This design was run with a modified .lib file in place of the original IHP SG13G2 PDK's. Gate delays, capacitances and power were changed (see the excerpt below), so these are not the results of the original IHP SG13G2. The PDK's .lef, .gds and wire RC files are unchanged.

**config.mk**
```make
export PLATFORM = ihp-sg13g2
export DESIGN_NAME = sys_cmd_decoder
export DESIGN_NICKNAME = d
export VERILOG_FILES = /design/src/rtl/sys_cmd_decoder_pkg.sv /design/src/rtl/sys_cmd_decoder.sv
export SDC_FILE = /design/constraint.sdc
export NUM_CORES = 1
export LEC_CHECK = 0
export BUFFER_PORTS_ARGS = -buffer_cell sg13g2_buf_2
export CAP_MARGIN = 20
export CORE_MARGIN = 30
export CORE_UTILIZATION = 35
export DETAILED_ROUTE_END_ITERATION = 16
export LIB_FILES = /design/modified/sg13g2_stdcell_typ_1p20V_25C.lib
export MAX_ROUTING_LAYER = Metal4
export SLEW_MARGIN = 20
export SYNTH_ARGS = -nofsm -noshare
export SYNTH_HDL_FRONTEND = slang
export SYNTH_SLANG_ARGS = --single-unit
```
**constraint.sdc**
```tcl
create_clock -name CLK -period 3.2 [get_ports CLK]
set_clock_uncertainty 0.05 [all_clocks]
set_input_delay 0.48 -clock CLK [delete_from_list [all_inputs] [get_ports CLK]]
set_output_delay 0.48 -clock CLK [all_outputs]
set_load 0.01 [all_outputs]
```
**src/rtl/sys_cmd_decoder_pkg.sv**
```systemverilog
// sys_cmd_decoder_pkg
//   Shared definitions for the command-frame decoder: frame opcodes, the
//   decoder state encoding, the register addresses that hold the ALU
//   operands, and a helper that says which states refuse incoming bytes.
package sys_cmd_decoder_pkg;

  // Frame opcodes (first byte of every frame)
  localparam logic [7:0] CMD_WR      = 8'hAA;  // AA addr data
  localparam logic [7:0] CMD_RD      = 8'hBB;  // BB addr
  localparam logic [7:0] CMD_ALU     = 8'hCC;  // CC opA opB func
  localparam logic [7:0] CMD_ALU_NOP = 8'hDD;  // DD func (operands already loaded)

  // Register-file locations of the ALU operands
  localparam int unsigned ALU_A_ADDR = 0;
  localparam int unsigned ALU_B_ADDR = 1;

  typedef enum logic [3:0] {
    ST_IDLE,
    ST_WR_ADDR,
    ST_WR_DATA,
    ST_RD_ADDR,
    ST_RD_WAIT,
    ST_ALU_A,
    ST_ALU_B,
    ST_ALU_FUNC,
    ST_ALU_WAIT,
    ST_TX_BYTE,
    ST_TX_HI
  } state_e;

  // States in which the decoder is waiting on the register file, the ALU or
  // the TX FIFO; a byte arriving here cannot be parsed and is discarded.
  function automatic logic rx_blocked(input state_e s);
    return (s == ST_RD_WAIT) || (s == ST_ALU_WAIT) ||
           (s == ST_TX_BYTE) || (s == ST_TX_HI);
  endfunction

endpackage

```
**src/rtl/sys_cmd_decoder.sv**
```systemverilog
// sys_cmd_decoder
//   Parses received command frames (write / read / ALU op / ALU op without
//   operands), drives the register file and the ALU with one-cycle strobes,
//   and returns read data or the 16-bit ALU result (low byte first) to the
//   TX FIFO, stalling while the FIFO reports full. Every output is a
//   register.
//
// Ports
//   CLK, RST        reference clock, asynchronous active-high reset
//   RX_P_DATA/VLD   received byte and its single-cycle valid strobe
//   WrEn/RdEn       register-file write/read strobes
//   Address/WrData  register-file address and write data (held between strobes)
//   RdData(_Valid)  register-file read response
//   ALU_FUN/ALU_EN  ALU function code and start strobe
//   CLKG_EN         ALU clock-gate enable, high while an ALU op is pending
//   ALU_OUT/OUT_Valid ALU result and its valid strobe
//   TX_P_DATA/TX_D_VLD byte and write strobe toward the TX FIFO
//   FIFO_FULL       TX FIFO full flag (backpressure)
//   DROP            pulse: a byte arrived while the decoder was busy
module sys_cmd_decoder
  import sys_cmd_decoder_pkg::*;
#(
  parameter int DATA_W    = 8,
  parameter int ADDR_W    = 4,
  parameter int ALU_OUT_W = 16
) (
  input  logic                 CLK,
  input  logic                 RST,
  input  logic [DATA_W-1:0]    RX_P_DATA,
  input  logic                 RX_D_VLD,
  output logic                 WrEn,
  output logic                 RdEn,
  output logic [ADDR_W-1:0]    Address,
  output logic [DATA_W-1:0]    WrData,
  input  logic [DATA_W-1:0]    RdData,
  input  logic                 RdData_Valid,
  output logic [3:0]           ALU_FUN,
  output logic                 ALU_EN,
  output logic                 CLKG_EN,
  input  logic [ALU_OUT_W-1:0] ALU_OUT,
  input  logic                 OUT_Valid,
  output logic [DATA_W-1:0]    TX_P_DATA,
  output logic                 TX_D_VLD,
  input  logic                 FIFO_FULL,
  output logic                 DROP
);

  state_e              state_q;
  logic [ADDR_W-1:0]   wr_addr_q;   // address byte of a write frame
  logic [DATA_W-1:0]   hi_q;        // ALU result high byte, sent second
  logic                resp_alu_q;  // pending response is a two-byte ALU result

  always_ff @(posedge CLK or posedge RST) begin
    if (RST) begin
      state_q    <= ST_IDLE;
      wr_addr_q  <= '0;
      hi_q       <= '0;
      resp_alu_q <= 1'b0;
      WrEn       <= 1'b0;
      RdEn       <= 1'b0;
      ALU_EN     <= 1'b0;
      TX_D_VLD   <= 1'b0;
      CLKG_EN    <= 1'b0;
      DROP       <= 1'b0;
      Address    <= '0;
      WrData     <= '0;
      TX_P_DATA  <= '0;
      ALU_FUN    <= '0;
    end else begin
      // Strobes default low so each lasts exactly one cycle.
      WrEn     <= 1'b0;
      RdEn     <= 1'b0;
      ALU_EN   <= 1'b0;
      TX_D_VLD <= 1'b0;
      DROP     <= RX_D_VLD && rx_blocked(state_q);

      case (state_q)
        ST_IDLE: begin
          if (RX_D_VLD) begin
            // Unknown opcodes are silently ignored, not reported as drops.
            case (RX_P_DATA)
              DATA_W'(CMD_WR):      state_q <= ST_WR_ADDR;
              DATA_W'(CMD_RD):      state_q <= ST_RD_ADDR;
              DATA_W'(CMD_ALU):     state_q <= ST_ALU_A;
              DATA_W'(CMD_ALU_NOP): begin
                state_q <= ST_ALU_FUNC;
                CLKG_EN <= 1'b1;
              end
              default:              state_q <= ST_IDLE;
            endcase
          end
        end

        ST_WR_ADDR: begin
          if (RX_D_VLD) begin
            wr_addr_q <= RX_P_DATA[ADDR_W-1:0];
            state_q   <= ST_WR_DATA;
          end
        end

        ST_WR_DATA: begin
          if (RX_D_VLD) begin
            WrEn    <= 1'b1;
            Address <= wr_addr_q;
            WrData  <= RX_P_DATA;
            state_q <= ST_IDLE;
          end
        end

        ST_RD_ADDR: begin
          if (RX_D_VLD) begin
            RdEn    <= 1'b1;
            Address <= RX_P_DATA[ADDR_W-1:0];
            state_q <= ST_RD_WAIT;
          end
        end

        ST_RD_WAIT: begin
          // The byte goes straight onto the TX bus; if the FIFO is full it
          // is parked there (no strobe) until TX_BYTE sees room.
          if (RdData_Valid) begin
            resp_alu_q <= 1'b0;
            TX_P_DATA  <= RdData;
            TX_D_VLD   <= !FIFO_FULL;
            state_q    <= FIFO_FULL ? ST_TX_BYTE : ST_IDLE;
          end
        end

        ST_ALU_A: begin
          if (RX_D_VLD) begin
            WrEn    <= 1'b1;
            Address <= ADDR_W'(ALU_A_ADDR);
            WrData  <= RX_P_DATA;
            state_q <= ST_ALU_B;
          end
        end

        ST_ALU_B: begin
          if (RX_D_VLD) begin
            WrEn    <= 1'b1;
            Address <= ADDR_W'(ALU_B_ADDR);
            WrData  <= RX_P_DATA;
            CLKG_EN <= 1'b1;
            state_q <= ST_ALU_FUNC;
          end
        end

        ST_ALU_FUNC: begin
          if (RX_D_VLD) begin
            ALU_FUN <= RX_P_DATA[3:0];
            ALU_EN  <= 1'b1;
            state_q <= ST_ALU_WAIT;
          end
        end

        ST_ALU_WAIT: begin
          if (OUT_Valid) begin
            resp_alu_q <= 1'b1;
            hi_q       <= ALU_OUT[2*DATA_W-1:DATA_W];
            TX_P_DATA  <= ALU_OUT[DATA_W-1:0];
            TX_D_VLD   <= !FIFO_FULL;
            CLKG_EN    <= 1'b0;
            state_q    <= FIFO_FULL ? ST_TX_BYTE : ST_TX_HI;
          end
        end

        ST_TX_BYTE: begin
          // TX_P_DATA already holds the pending byte.
          if (!FIFO_FULL) begin
            TX_D_VLD <= 1'b1;
            state_q  <= resp_alu_q ? ST_TX_HI : ST_IDLE;
          end
        end

        ST_TX_HI: begin
          // Loading the high byte here is harmless while stalled: no strobe
          // accompanies it until the FIFO has room.
          TX_P_DATA <= hi_q;
          if (!FIFO_FULL) begin
            TX_D_VLD <= 1'b1;
            state_q  <= ST_IDLE;
          end
        end

        default: state_q <= ST_IDLE;
      endcase
    end
  end

endmodule

```
**ihp-sg13g2_excerpts/config.mk**
```make
# Excerpt of ihp-sg13g2/config.mk
# A value set with ?= is a default, which the design's own settings replace.
export DONT_USE_CELLS += \
sg13g2_lgcp_1 \
sg13g2_sighold \
sg13g2_slgcp_1 \
sg13g2_dfrbp_2
export IO_PLACER_V ?= Metal2
export IO_PLACER_H ?= Metal3
export CORE_MARGIN ?= 17.5
export PLACE_DENSITY ?= 0.65
export MIN_ROUTING_LAYER    ?= Metal2
export MAX_ROUTING_LAYER    ?= Metal5
```
**ihp-sg13g2_excerpts/tech.lef**
```lef
# Excerpt of ihp-sg13g2/lef/sg13g2_tech.lef
LAYER Metal2
  TYPE ROUTING ;
  DIRECTION VERTICAL ;
  PITCH 0.48 ;
  WIDTH 0.20 ;
END Metal2
LAYER Metal3
  TYPE ROUTING ;
  DIRECTION HORIZONTAL ;
  PITCH 0.42 ;
  WIDTH 0.20 ;
END Metal3
LAYER Metal4
  TYPE ROUTING ;
  DIRECTION VERTICAL ;
  PITCH 0.48 ;
  WIDTH 0.20 ;
END Metal4
LAYER Metal5
  TYPE ROUTING ;
  DIRECTION HORIZONTAL ;
  PITCH 0.42 ;
  WIDTH 0.20 ;
END Metal5
# Excerpt of ihp-sg13g2/lef/sg13g2_stdcell.lef
SITE CoreSite
  CLASS CORE ;
  SIZE 0.48 BY 3.78 ;
END CoreSite
```
**ihp-sg13g2_excerpts/setRC.tcl**
```tcl
# Excerpt of ihp-sg13g2/setRC.tcl
# kohm/um and pF/um, for estimates until the routed wires are extracted.
set_layer_rc -layer Metal2 -resistance 2.53519E-03 -capacitance 1.69121E-04
set_layer_rc -layer Metal3 -resistance 1.54329E-03 -capacitance 1.82832E-04
set_layer_rc -layer Metal4 -resistance 6.31424E-04 -capacitance 1.66454E-04
set_layer_rc -layer Metal5 -resistance 6.84051E-04 -capacitance 8.57431E-05
set_wire_rc -signal -resistance 2.07259E-03 -capacitance 1.73072E-04
set_wire_rc -clock -resistance 2.48603E-03 -capacitance 1.44812E-04
```
**ihp-sg13g2_excerpts/modified/cells.lib**
```liberty
/* Modified .lib (not the original IHP SG13G2 values) */
/* Excerpt of the modified library that the flow read. Cells: for some kinds of gate, the type with
   the most instances after synthesis. It also covers part of the worst setup path after layout.
   Delay tables are given for some arcs of that path, cut to the rows and columns near its slews and
   loads. Where several tables fit an arc's edges, the slowest sets its delay; tables that set no
   delay on this path are left out. Further tables are examples, with their first few index points
   only. Everything else is left out. */
/* /design/modified/sg13g2_stdcell_typ_1p20V_25C.lib (modified) */
library (sg13g2_stdcell_typ_1p20V_25C) {
  delay_model : table_lookup;
  capacitive_load_unit (1,pf);
  leakage_power_unit : "1pW";
  time_unit : "1ns";
  voltage_unit : "1V";
  input_threshold_pct_fall : 50;
  input_threshold_pct_rise : 50;
  nom_voltage : 1.2;
  output_threshold_pct_fall : 50;
  output_threshold_pct_rise : 50;
  slew_lower_threshold_pct_fall : 20;
  slew_lower_threshold_pct_rise : 20;
  slew_upper_threshold_pct_fall : 80;
  slew_upper_threshold_pct_rise : 80;
  power_lut_template (POWER_7x7ds1) {
    variable_1 : input_transition_time;
    variable_2 : total_output_net_capacitance;
  }
  lu_table_template (TIMING_DELAY_7x7ds1) {
    variable_1 : input_net_transition;
    variable_2 : total_output_net_capacitance;
  }
  power_lut_template (passive_POWER_7x1ds1) {
    variable_1 : input_transition_time;
  }
  cell (sg13g2_a21oi_1) {
    area : 9.072;
    cell_leakage_power : 157.978;
    pin (Y) {
      direction : "output";
      function : "!((A1*A2)+B1)";
      max_capacitance : 0.3;
      timing () {
        related_pin : "A1";
        timing_sense : negative_unate;
        timing_type : combinational;
        cell_rise (TIMING_DELAY_7x7ds1) {
          index_1 ("0.0186, 0.0966");
          index_2 ("0.001, 0.0234, 0.039");
          values ( \
            "0.0337753, 0.128666, 0.19349", \
            "0.0523064, 0.152037, 0.217166" \
          );
        }
      }
      internal_power () {
        related_pin : "B1";
        rise_power (POWER_7x7ds1) {
          index_1 ("0.0186, 0.0966");
          index_2 ("0.001, 0.0234, 0.039");
          values ( \
            "0.00176382, 0.00211574, 0.00208328", \
            "0.00171707, 0.00192001, 0.00195778" \
          );
        }
      }
    }
    pin (A1) {
      direction : "input";
      capacitance : 0.00397837;
      rise_capacitance : 0.00394141;
      fall_capacitance : 0.00401533;
    }
    pin (A2) {
      direction : "input";
      capacitance : 0.00402533;
      rise_capacitance : 0.00408648;
      fall_capacitance : 0.00396417;
    }
    pin (B1) {
      direction : "input";
      capacitance : 0.00379934;
      rise_capacitance : 0.00389242;
      fall_capacitance : 0.00370628;
    }
  }
  cell (sg13g2_and2_1) {
    area : 9.072;
    cell_leakage_power : 247.698;
    pin (X) {
      direction : "output";
      function : "(A*B)";
      max_capacitance : 0.3;
      timing () {
        related_pin : "B";
        timing_sense : positive_unate;
        timing_type : combinational;
        cell_rise (TIMING_DELAY_7x7ds1) {
          index_1 ("0.0966, 0.174");
          index_2 ("0.001, 0.0234");
          values ( \
            "0.120103, 0.202269", \
            "0.144975, 0.228554" \
          );
        }
      }
    }
    pin (A) {
      direction : "input";
      capacitance : 0.0030765;
      rise_capacitance : 0.00307869;
      fall_capacitance : 0.0030743;
    }
    pin (B) {
      direction : "input";
      capacitance : 0.00306871;
      rise_capacitance : 0.00313329;
      fall_capacitance : 0.00300412;
    }
  }
  cell (sg13g2_buf_1) {
    area : 7.2576;
    pin (X) {
      direction : "output";
      function : "A";
      max_capacitance : 0.3;
      timing () {
        related_pin : "A";
        timing_sense : positive_unate;
        timing_type : combinational;
        cell_rise (TIMING_DELAY_7x7ds1) {
          index_1 ("0.0186, 0.0966, 0.174, 0.3294");
          index_2 ("0.0234, 0.039, 0.0648");
          values ( \
            "0.100324, 0.138235, 0.200813", \
            "0.129828, 0.167801, 0.23028", \
            "0.148578, 0.186478, 0.249063", \
            "0.176352, 0.214182, 0.276483" \
          );
        }
      }
    }
    pin (A) {
      direction : "input";
      capacitance : 0.00237656;
      rise_capacitance : 0.00240737;
      fall_capacitance : 0.00234575;
    }
  }
  cell (sg13g2_buf_2) {
    area : 9.072;
    cell_leakage_power : 268.687;
    pin (X) {
      direction : "output";
      function : "A";
      max_capacitance : 0.6;
    }
    pin (A) {
      direction : "input";
      capacitance : 0.00275022;
      rise_capacitance : 0.00279615;
      fall_capacitance : 0.0027043;
    }
  }
  cell (sg13g2_dfrbpq_1) {
    area : 48.9888;
    cell_leakage_power : 898.508;
    pin (Q) {
      direction : "output";
      function : "IQ";
      max_capacitance : 0.3;
      timing () {
        related_pin : "CLK";
        timing_sense : non_unate;
        timing_type : rising_edge;
        cell_rise (TIMING_DELAY_7x7ds1) {
          index_1 ("0.0186, 0.0966, 0.174");
          index_2 ("0.001, 0.0234, 0.039");
          values ( \
            "0.162564, 0.230418, 0.275467", \
            "0.201638, 0.27009, 0.315259", \
            "0.228334, 0.29666, 0.341818" \
          );
        }
      }
    }
    pin (CLK) {
      direction : "input";
      capacitance : 0.0034898;
      rise_capacitance : 0.00374138;
      fall_capacitance : 0.00319628;
      internal_power () {
        rise_power (passive_POWER_7x1ds1) {
          index_1 ("0.0186, 0.0966");
          values ( \
            "0.00938978, 0.00906142" \
          );
        }
      }
    }
    pin (D) {
      direction : "input";
      capacitance : 0.00178872;
      rise_capacitance : 0.00177601;
      fall_capacitance : 0.00180145;
    }
    pin (RESET_B) {
      direction : "input";
      capacitance : 0.00640919;
      rise_capacitance : 0.0064217;
      fall_capacitance : 0.00639876;
    }
    ff (IQ,IQN) {
      clear : "RESET_B'";
      clocked_on : "CLK";
      next_state : "D";
    }
  }
  cell (sg13g2_inv_1) {
    area : 5.4432;
    cell_leakage_power : 91.9847;
    pin (Y) {
      direction : "output";
      function : "!(A)";
      max_capacitance : 0.3;
      timing () {
        related_pin : "A";
        timing_sense : negative_unate;
        timing_type : combinational;
        cell_rise (TIMING_DELAY_7x7ds1) {
          index_1 ("0.0186, 0.0966, 0.174");
          index_2 ("0.001, 0.0234");
          values ( \
            "0.0152179, 0.0628237", \
            "0.0294767, 0.0942605", \
            "0.0365999, 0.119162" \
          );
        }
      }
    }
    pin (A) {
      direction : "input";
      capacitance : 0.00263805;
      rise_capacitance : 0.00268566;
      fall_capacitance : 0.00259045;
    }
  }
  cell (sg13g2_mux2_1) {
    area : 18.144;
    cell_leakage_power : 295.607;
    pin (X) {
      direction : "output";
      function : "(!S*A0)+(S*A1)";
      max_capacitance : 0.3;
      timing () {
        related_pin : "S";
        timing_sense : negative_unate;
        timing_type : combinational;
        when : "(A0 * !A1)";
        cell_fall (TIMING_DELAY_7x7ds1) {
          index_1 ("0.0186, 0.0966, 0.174");
          index_2 ("0.001, 0.0234, 0.039");
          values ( \
            "0.138607, 0.204684, 0.240811", \
            "0.171992, 0.237997, 0.274246", \
            "0.193266, 0.259153, 0.295551" \
          );
        }
      }
      internal_power () {
        related_pin : "S";
        rise_power (POWER_7x7ds1) {
          index_1 ("0.0186, 0.0966");
          index_2 ("0.001, 0.0234");
          values ( \
            "0.00689835, 0.0071876", \
            "0.00682893, 0.00710351" \
          );
        }
      }
    }
    pin (A0) {
      direction : "input";
      capacitance : 0.00250249;
      rise_capacitance : 0.00254071;
      fall_capacitance : 0.00246427;
    }
    pin (A1) {
      direction : "input";
      capacitance : 0.00259615;
      rise_capacitance : 0.00263421;
      fall_capacitance : 0.00255809;
    }
    pin (S) {
      direction : "input";
      capacitance : 0.00454528;
      rise_capacitance : 0.00458693;
      fall_capacitance : 0.00450363;
    }
  }
  cell (sg13g2_nand2_1) {
    area : 7.2576;
    cell_leakage_power : 121.056;
    pin (Y) {
      direction : "output";
      function : "!(A*B)";
      max_capacitance : 0.3;
      timing () {
        related_pin : "B";
        timing_sense : negative_unate;
        timing_type : combinational;
        cell_fall (TIMING_DELAY_7x7ds1) {
          index_1 ("0.0186, 0.0966, 0.174");
          index_2 ("0.001, 0.0234");
          values ( \
            "0.0371646, 0.135866", \
            "0.0632761, 0.174964", \
            "0.0784095, 0.208141" \
          );
        }
      }
    }
    pin (A) {
      direction : "input";
      capacitance : 0.00288593;
      rise_capacitance : 0.00292764;
      fall_capacitance : 0.00284422;
    }
    pin (B) {
      direction : "input";
      capacitance : 0.00297812;
      rise_capacitance : 0.00309603;
      fall_capacitance : 0.0028602;
    }
  }
  cell (sg13g2_nor2b_1) {
    area : 9.072;
    cell_leakage_power : 296.988;
    pin (Y) {
      direction : "output";
      function : "!(A+!B_N)";
      max_capacitance : 0.3;
      timing () {
        related_pin : "A";
        timing_sense : negative_unate;
        timing_type : combinational;
        cell_rise (TIMING_DELAY_7x7ds1) {
          index_1 ("0.0186, 0.0966, 0.174");
          index_2 ("0.001, 0.0234");
          values ( \
            "0.0282576, 0.13447", \
            "0.0466033, 0.162688", \
            "0.056493, 0.189442" \
          );
        }
      }
    }
    pin (A) {
      direction : "input";
      capacitance : 0.00377129;
      rise_capacitance : 0.00386662;
      fall_capacitance : 0.00367596;
    }
    pin (B_N) {
      direction : "input";
      capacitance : 0.00292305;
      rise_capacitance : 0.00296201;
      fall_capacitance : 0.0028841;
    }
  }
  cell (sg13g2_o21ai_1) {
    area : 9.072;
    cell_leakage_power : 226.686;
    pin (Y) {
      direction : "output";
      function : "!((A1+A2)*B1)";
      max_capacitance : 0.3;
      timing () {
        related_pin : "A1";
        timing_sense : negative_unate;
        timing_type : combinational;
        cell_rise (TIMING_DELAY_7x7ds1) {
          index_1 ("0.0186, 0.0966");
          index_2 ("0.001, 0.0234, 0.039");
          values ( \
            "0.0755309, 0.252699, 0.374012", \
            "0.107744, 0.289316, 0.410949" \
          );
        }
      }
    }
    pin (A1) {
      direction : "input";
      capacitance : 0.00367499;
      rise_capacitance : 0.00377596;
      fall_capacitance : 0.00357402;
    }
    pin (A2) {
      direction : "input";
      capacitance : 0.00364125;
      rise_capacitance : 0.00384502;
      fall_capacitance : 0.00343749;
    }
    pin (B1) {
      direction : "input";
      capacitance : 0.0034985;
      rise_capacitance : 0.00359659;
      fall_capacitance : 0.00340041;
    }
  }
  cell (sg13g2_or2_2) {
    area : 10.8864;
    cell_leakage_power : 358.093;
    pin (X) {
      direction : "output";
      function : "(A+B)";
      max_capacitance : 0.6;
      timing () {
        related_pin : "B";
        timing_sense : positive_unate;
        timing_type : combinational;
        cell_rise (TIMING_DELAY_7x7ds1) {
          index_1 ("0.0186, 0.0966");
          index_2 ("0.001, 0.0468");
          values ( \
            "0.0507639, 0.108378", \
            "0.0828581, 0.141281" \
          );
        }
      }
    }
    pin (A) {
      direction : "input";
      capacitance : 0.00341397;
      rise_capacitance : 0.00339767;
      fall_capacitance : 0.00343027;
    }
    pin (B) {
      direction : "input";
      capacitance : 0.00317425;
      rise_capacitance : 0.00324708;
      fall_capacitance : 0.0031014;
    }
  }
  cell (sg13g2_xnor2_1) {
    area : 14.5152;
    cell_leakage_power : 407.063;
    pin (Y) {
      direction : "output";
      function : "!(A^B)";
      max_capacitance : 0.3;
      timing () {
        related_pin : "A";
        timing_sense : non_unate;
        timing_type : combinational;
        cell_rise (TIMING_DELAY_7x7ds1) {
          index_1 ("0.0186, 0.0966, 0.174");
          index_2 ("0.001, 0.0234");
          values ( \
            "0.0429729, 0.147268", \
            "0.0647309, 0.172681", \
            "0.0782473, 0.19463" \
          );
        }
      }
    }
    pin (A) {
      direction : "input";
      capacitance : 0.00584666;
      rise_capacitance : 0.00588118;
      fall_capacitance : 0.00581214;
    }
    pin (B) {
      direction : "input";
      capacitance : 0.00529184;
      rise_capacitance : 0.00531399;
      fall_capacitance : 0.00526969;
    }
  }
}
```
(results with the modified .lib)
# The excerpt's cells in the synthesized netlist
# synth_cells_by_type
lib_cell	count	total_area_um2
dfrbpq_1	47	2302.5
mux2_1	37	671.3
a21oi_1	19	172.4
o21ai_1	19	172.4
nor2b_1	14	127.0
nand2_1	12	87.1
and2_1	9	81.6
inv_1	8	43.5
buf_2	5	45.4
buf_1	2	14.5
xnor2_1	1	14.5
or2_2	1	10.9
types not in the excerpt (21)	65	743.6
total	239	4486.7

# Slew, load and delay along the final worst setup path
# Loads are pin plus wire capacitance. Wire resistance can move a delay away from a plain table lookup.
# layout_launch
path_type	register to register
launch_clk_at_ns	0.2005
# layout_arcs
lib_cell	arc	edge_in_out	wire_delay_in_ns	input_slew_ns	load_cap_pF	cell_delay_ns	out_arrival_ns
dfrbpq_1	CLK to Q	rise to rise	0.0000	0.0418	0.0304	0.2620	0.4625
buf_1	A to X	rise to rise	0.0005	0.1339	0.0364	0.1703	0.6332
buf_1	A to X	rise to rise	0.0003	0.1339	0.0400	0.1790	0.8126
nand2_1	B to Y	rise to fall	0.0002	0.1465	0.0081	0.1122	0.9249
nor2b_1	A to Y	fall to rise	0.0000	0.0786	0.0190	0.1336	1.0586
and2_1	B to X	rise to rise	0.0003	0.1400	0.0061	0.1529	1.2118
or2_2	B to X	rise to rise	0.0000	0.0467	0.0234	0.0905	1.3023
mux2_1	S to X	rise to fall	0.0002	0.0499	0.0048	0.1633	1.4658
# layout_capture
arrival_time_ns	1.4659
t_required_ns	3.2326
path_slack_ns	1.7667

(results with the modified .lib)
==> impl_summary.md <==
Place
After detailed placement, the total cell area comes to a little over 0.005 mm². Port buffering added 67 buffers. The detailed placer's ending HPWL is 7857 µm.

The placer's final routability congestion estimate is 0.5972.

Clock tree
The total setup buffers inserted after CTS is 0. The clock transition time at the flip-flop clock pins of the worst setup and hold paths is ~0.040 ns. The clock drives 47 sinks. The maximum level of the CTS H-tree is 3. The clock latency on the worst-skew pair is approximately 0.21 ns.

The hold buffer count at CTS is 0. Clock tree synthesis inserted a total of 9 buffers. The number of gates resized after CTS was 0. The clock passes through at most 2 buffers. TritonCTS built the clock tree. The root buffer cell chosen for the clock tree is buf_4.

Final layout
The number of antenna diodes in the final layout is 0. The layout has approximately 770 filler cells. Of the cells placed in the final design, the portion with a size suffix greater than 1 is roughly a quarter. The summed area of non-filler cells in the final layout is 0.005204 mm². The net count reported at finish is ~360.

The growth of design area from synthesis to finish is 15.97%.

STA
The number of pins exceeding their max-slew limit in the final report is 0. The worst path in the final design needs a cycle of about 1.4 ns, including I/O delays and setup. Setup repair after global routing left no endpoint under its margin. The maximum operating frequency is around 700 MHz. The setup TNS is 0 ns. The max-fanout violation count is 0. The final hold violation count is 0. Setup violations remaining at the end of the flow were counted as 0. The final critical path takes up between 40% and 50% of the cycle. At the pin with the least slew margin, the transition time is 0.3909 ns. The relative max-transition margin is a little over four fifths.

Yosys
For this run, the register share of the synthesized area comes to about half. By area, the combinational part of the netlist is dominated by simple AND/OR/NAND/NOR gates. The simple-gate share of the synthesized area is between 15 and 20%. The synthesized design contains 47 register bits. The share of synthesized area spent on multiplexers is 14.96%. The count of yosys warnings during synthesis is 1. The number of cells produced by synthesis is ~240. The synthesized net count is 277. The compound-cell area share of the yosys netlist is between 10% and 20%. The xor and xnor area share after synthesis is less than 1%. Synthesis instantiated 33 different standard cells from the library.

The cell area that synthesis handed to floorplanning was 0.004487 mm². After synthesis, the mean cell area works out to between 15 and 20 µm².

Floorplan
The initial cell density of the core is a little over a third. The total core area is approximately 0.012 mm². The number of well-tap cells placed is 0.

The count of boundary I/O pins is 68. The floorplan step set the die width to 173.2 µm. The die is 173.2 µm tall. The die covers 0.03001 mm². The floorplan has 29 rows.

Critical path
STA puts the critical path data arrival time at 1.47 ns. The required time at the endpoint of the critical path is 3.23 ns. The startpoint type of the worst setup path is a flip-flop. The endpoint class of the critical path is a flip-flop. The worst register-to-register path begins at state_q[1]$_DFFE_PP0P_. The critical path launch point is state_q[1]$_DFFE_PP0P_. The minimum setup slack among reg-to-reg paths is about 1.8 ns. In this run the worst setup path terminates at Address[1]$_DFFE_PP0P_.

For the worst flop-to-flop path, the logic depth is 7. The top fanout value on the critical path is 8. The worst flop-to-flop path endpoint is Address[1]$_DFFE_PP0P_. The category of the most critical setup path is reg -> reg.

Drt
In this run the remaining antenna-violating nets after routing total 0. After detailed routing, the total wire length is a little under 10000 µm. The number of design rule violations left after detail routing is 0.

The routed wirelength normalized by instance count is between 20 and 30 µm. The routed layout has about 1900 vias. The number of design-rule violations left by the first detailed-router iteration is 101. The pre-antenna-repair detailed-routing pass consisted of 4 iterations. The detailed-route vias per instance is around 6.0.

Global route
The number of antenna violations at the first check in global routing is 0. The global-route wire length before repair is between 10000 and 15000 µm. The total routing resource utilization after global routing is roughly 6%. Entering global routing, the biggest net connects 9 pins. The number of global-route vias before repair is approximately 2100.

The sum of overflow across all layers after global routing is 0.

Run status
The flow ran to the end, and the final reports show no timing, DRC or antenna violations.

Power
In this run the static leakage power is around 950 nW. The power density over the cells is around 380 mW/mm². Across the VDD grid, the largest voltage drop is approximately 0.0034 V.

Flow run
The reported max-cap violation count is 0.

Min path
The path class of the tightest hold or removal check is reg -> reg.
[where the power goes]
group	internal, mW	switching (mW)
clock network	0.0749	0.146
registers	0.965	0.0768
logic	0.297	0.394
total	1.34	0.617
[worst max-delay path, stage by stage, from the launching register on]
cell and delay (ns):
dfrbpq_1 0.26, buf_1 0.17, buf_1 0.18, nand2_1 0.11, nor2b_1 0.13, and2_1 0.15, or2_2 0.09, mux2_1 0.16
[layout by cell type (no fill, tap or decap), types with 9 or more instances in the layout]
cell / synthesis / layout
nor2b_1: 14 / 14
and2_1: 9 / 9
nor2_1: 13 / 13
dfrbpq_1: 47 / 47
a21oi_1: 19 / 19
buf_1: 2 / 22
o21ai_1: 19 / 19
mux2_1: 37 / 37
nand2_1: 12 / 12
buf_2: 5 / 67
buf_4: 3 / 10
[routing by layer]
metal | routed length (µm) | vias to the layer above | part of all wire (%) | track usage (%)
Metal5 | 0 | - | 0 | -
Metal4 | 65 | 0 | 0.68 | 0
Metal3 | 3684 | 18 | 38 | 5.874
Metal2 | 5877 | 888 | 61 | 12.13
Metal1 | - | 1039 | - | -
[per-stage QoR]
step                      hold slack, ns  setup slack [ns]  instances  power [mW]  util (%)
after detailed placement          0.2329             1.736        315       1.755     40.91
after global routing              0.2610             1.678        325       2.090     42.08
after floorplan                   0.2236             1.687        239       1.544         -
final                             0.2467             1.767        325       1.955     42.08
after CTS                         0.2498             1.774        325       1.984     42.08
after global placement            0.2322             1.755        315       1.752     40.91
[flip-flops by register name (all words and copies together), names as in the netlist]
register    count
TX_P_DATA       8
WrData          8
hi_q            8
ALU_FUN         4
Address         4
state_q         4
wr_addr_q       4
ALU_EN          1
CLKG_EN         1
DROP            1
RdEn            1
TX_D_VLD        1
WrEn            1
resp_alu_q      1
[area by class of cell]
class                      count  area, µm²  share of cell area, %
sequential                    47       2302                  44.25
clock buffer                  10      145.2                  2.789
timing repair buffer          89      767.5                  14.75
inverter                       9      50.80                 0.9763
multi-input combinational    170       1938                  37.24
[synthesized netlist by cell type (all sizes together)]
| cell type | n | area (µm²) |
|---|---|---|
| inv | 9 | 50.80 |
| nor3 | 2 | 18.14 |
| nand3 | 6 | 54.43 |
| nor4 | 3 | 43.55 |
| a22oi | 7 | 75.94 |
| mux2 | 37 | 671.3 |
| nand4 | 2 | 21.77 |
| nand2 | 12 | 87.09 |
| nand3b | 3 | 38.10 |
| or2 | 2 | 19.96 |
| xnor2 | 1 | 14.52 |
| and3 | 2 | 25.40 |
| dfrbpq | 47 | 2302 |
| a21o | 5 | 63.50 |
| o21ai | 19 | 172.4 |
| buf | 13 | 196.0 |
| a21oi | 20 | 186.9 |
| nand2b | 8 | 78.02 |
| and2 | 9 | 81.65 |
| nor2 | 14 | 105.2 |
| and4 | 1 | 14.52 |
| nor2b | 17 | 165.1 |
[worst min path at each step]
stage	startpoint	endpoint	slack, ns	cells after the start
floorplan	hi_q[6]$_DFFE_PP0P_	TX_P_DATA[6]$_DFFE_PP0P_	0.22	1
global placement	hi_q[7]$_DFFE_PP0P_	TX_P_DATA[7]$_DFFE_PP0P_	0.23	1
detailed placement	hi_q[6]$_DFFE_PP0P_	TX_P_DATA[6]$_DFFE_PP0P_	0.23	1
CTS	hi_q[7]$_DFFE_PP0P_	TX_P_DATA[7]$_DFFE_PP0P_	0.25	1
global route	CLKG_EN$_DFFE_PP0P_	CLKG_EN$_DFFE_PP0P_	0.26	1
finish	CLKG_EN$_DFFE_PP0P_	CLKG_EN$_DFFE_PP0P_	0.25	1
[cells by family after synthesis]
kind of cell / count (synthesis)
flip-flops: 47
XOR/XNOR: 1
buffers and inverters: 22
AND/OR/NAND/NOR: 81
AO/OA/AOI/OAI: 51
multiplexers: 37
Note: power is estimated with default switching activity, not from simulation.
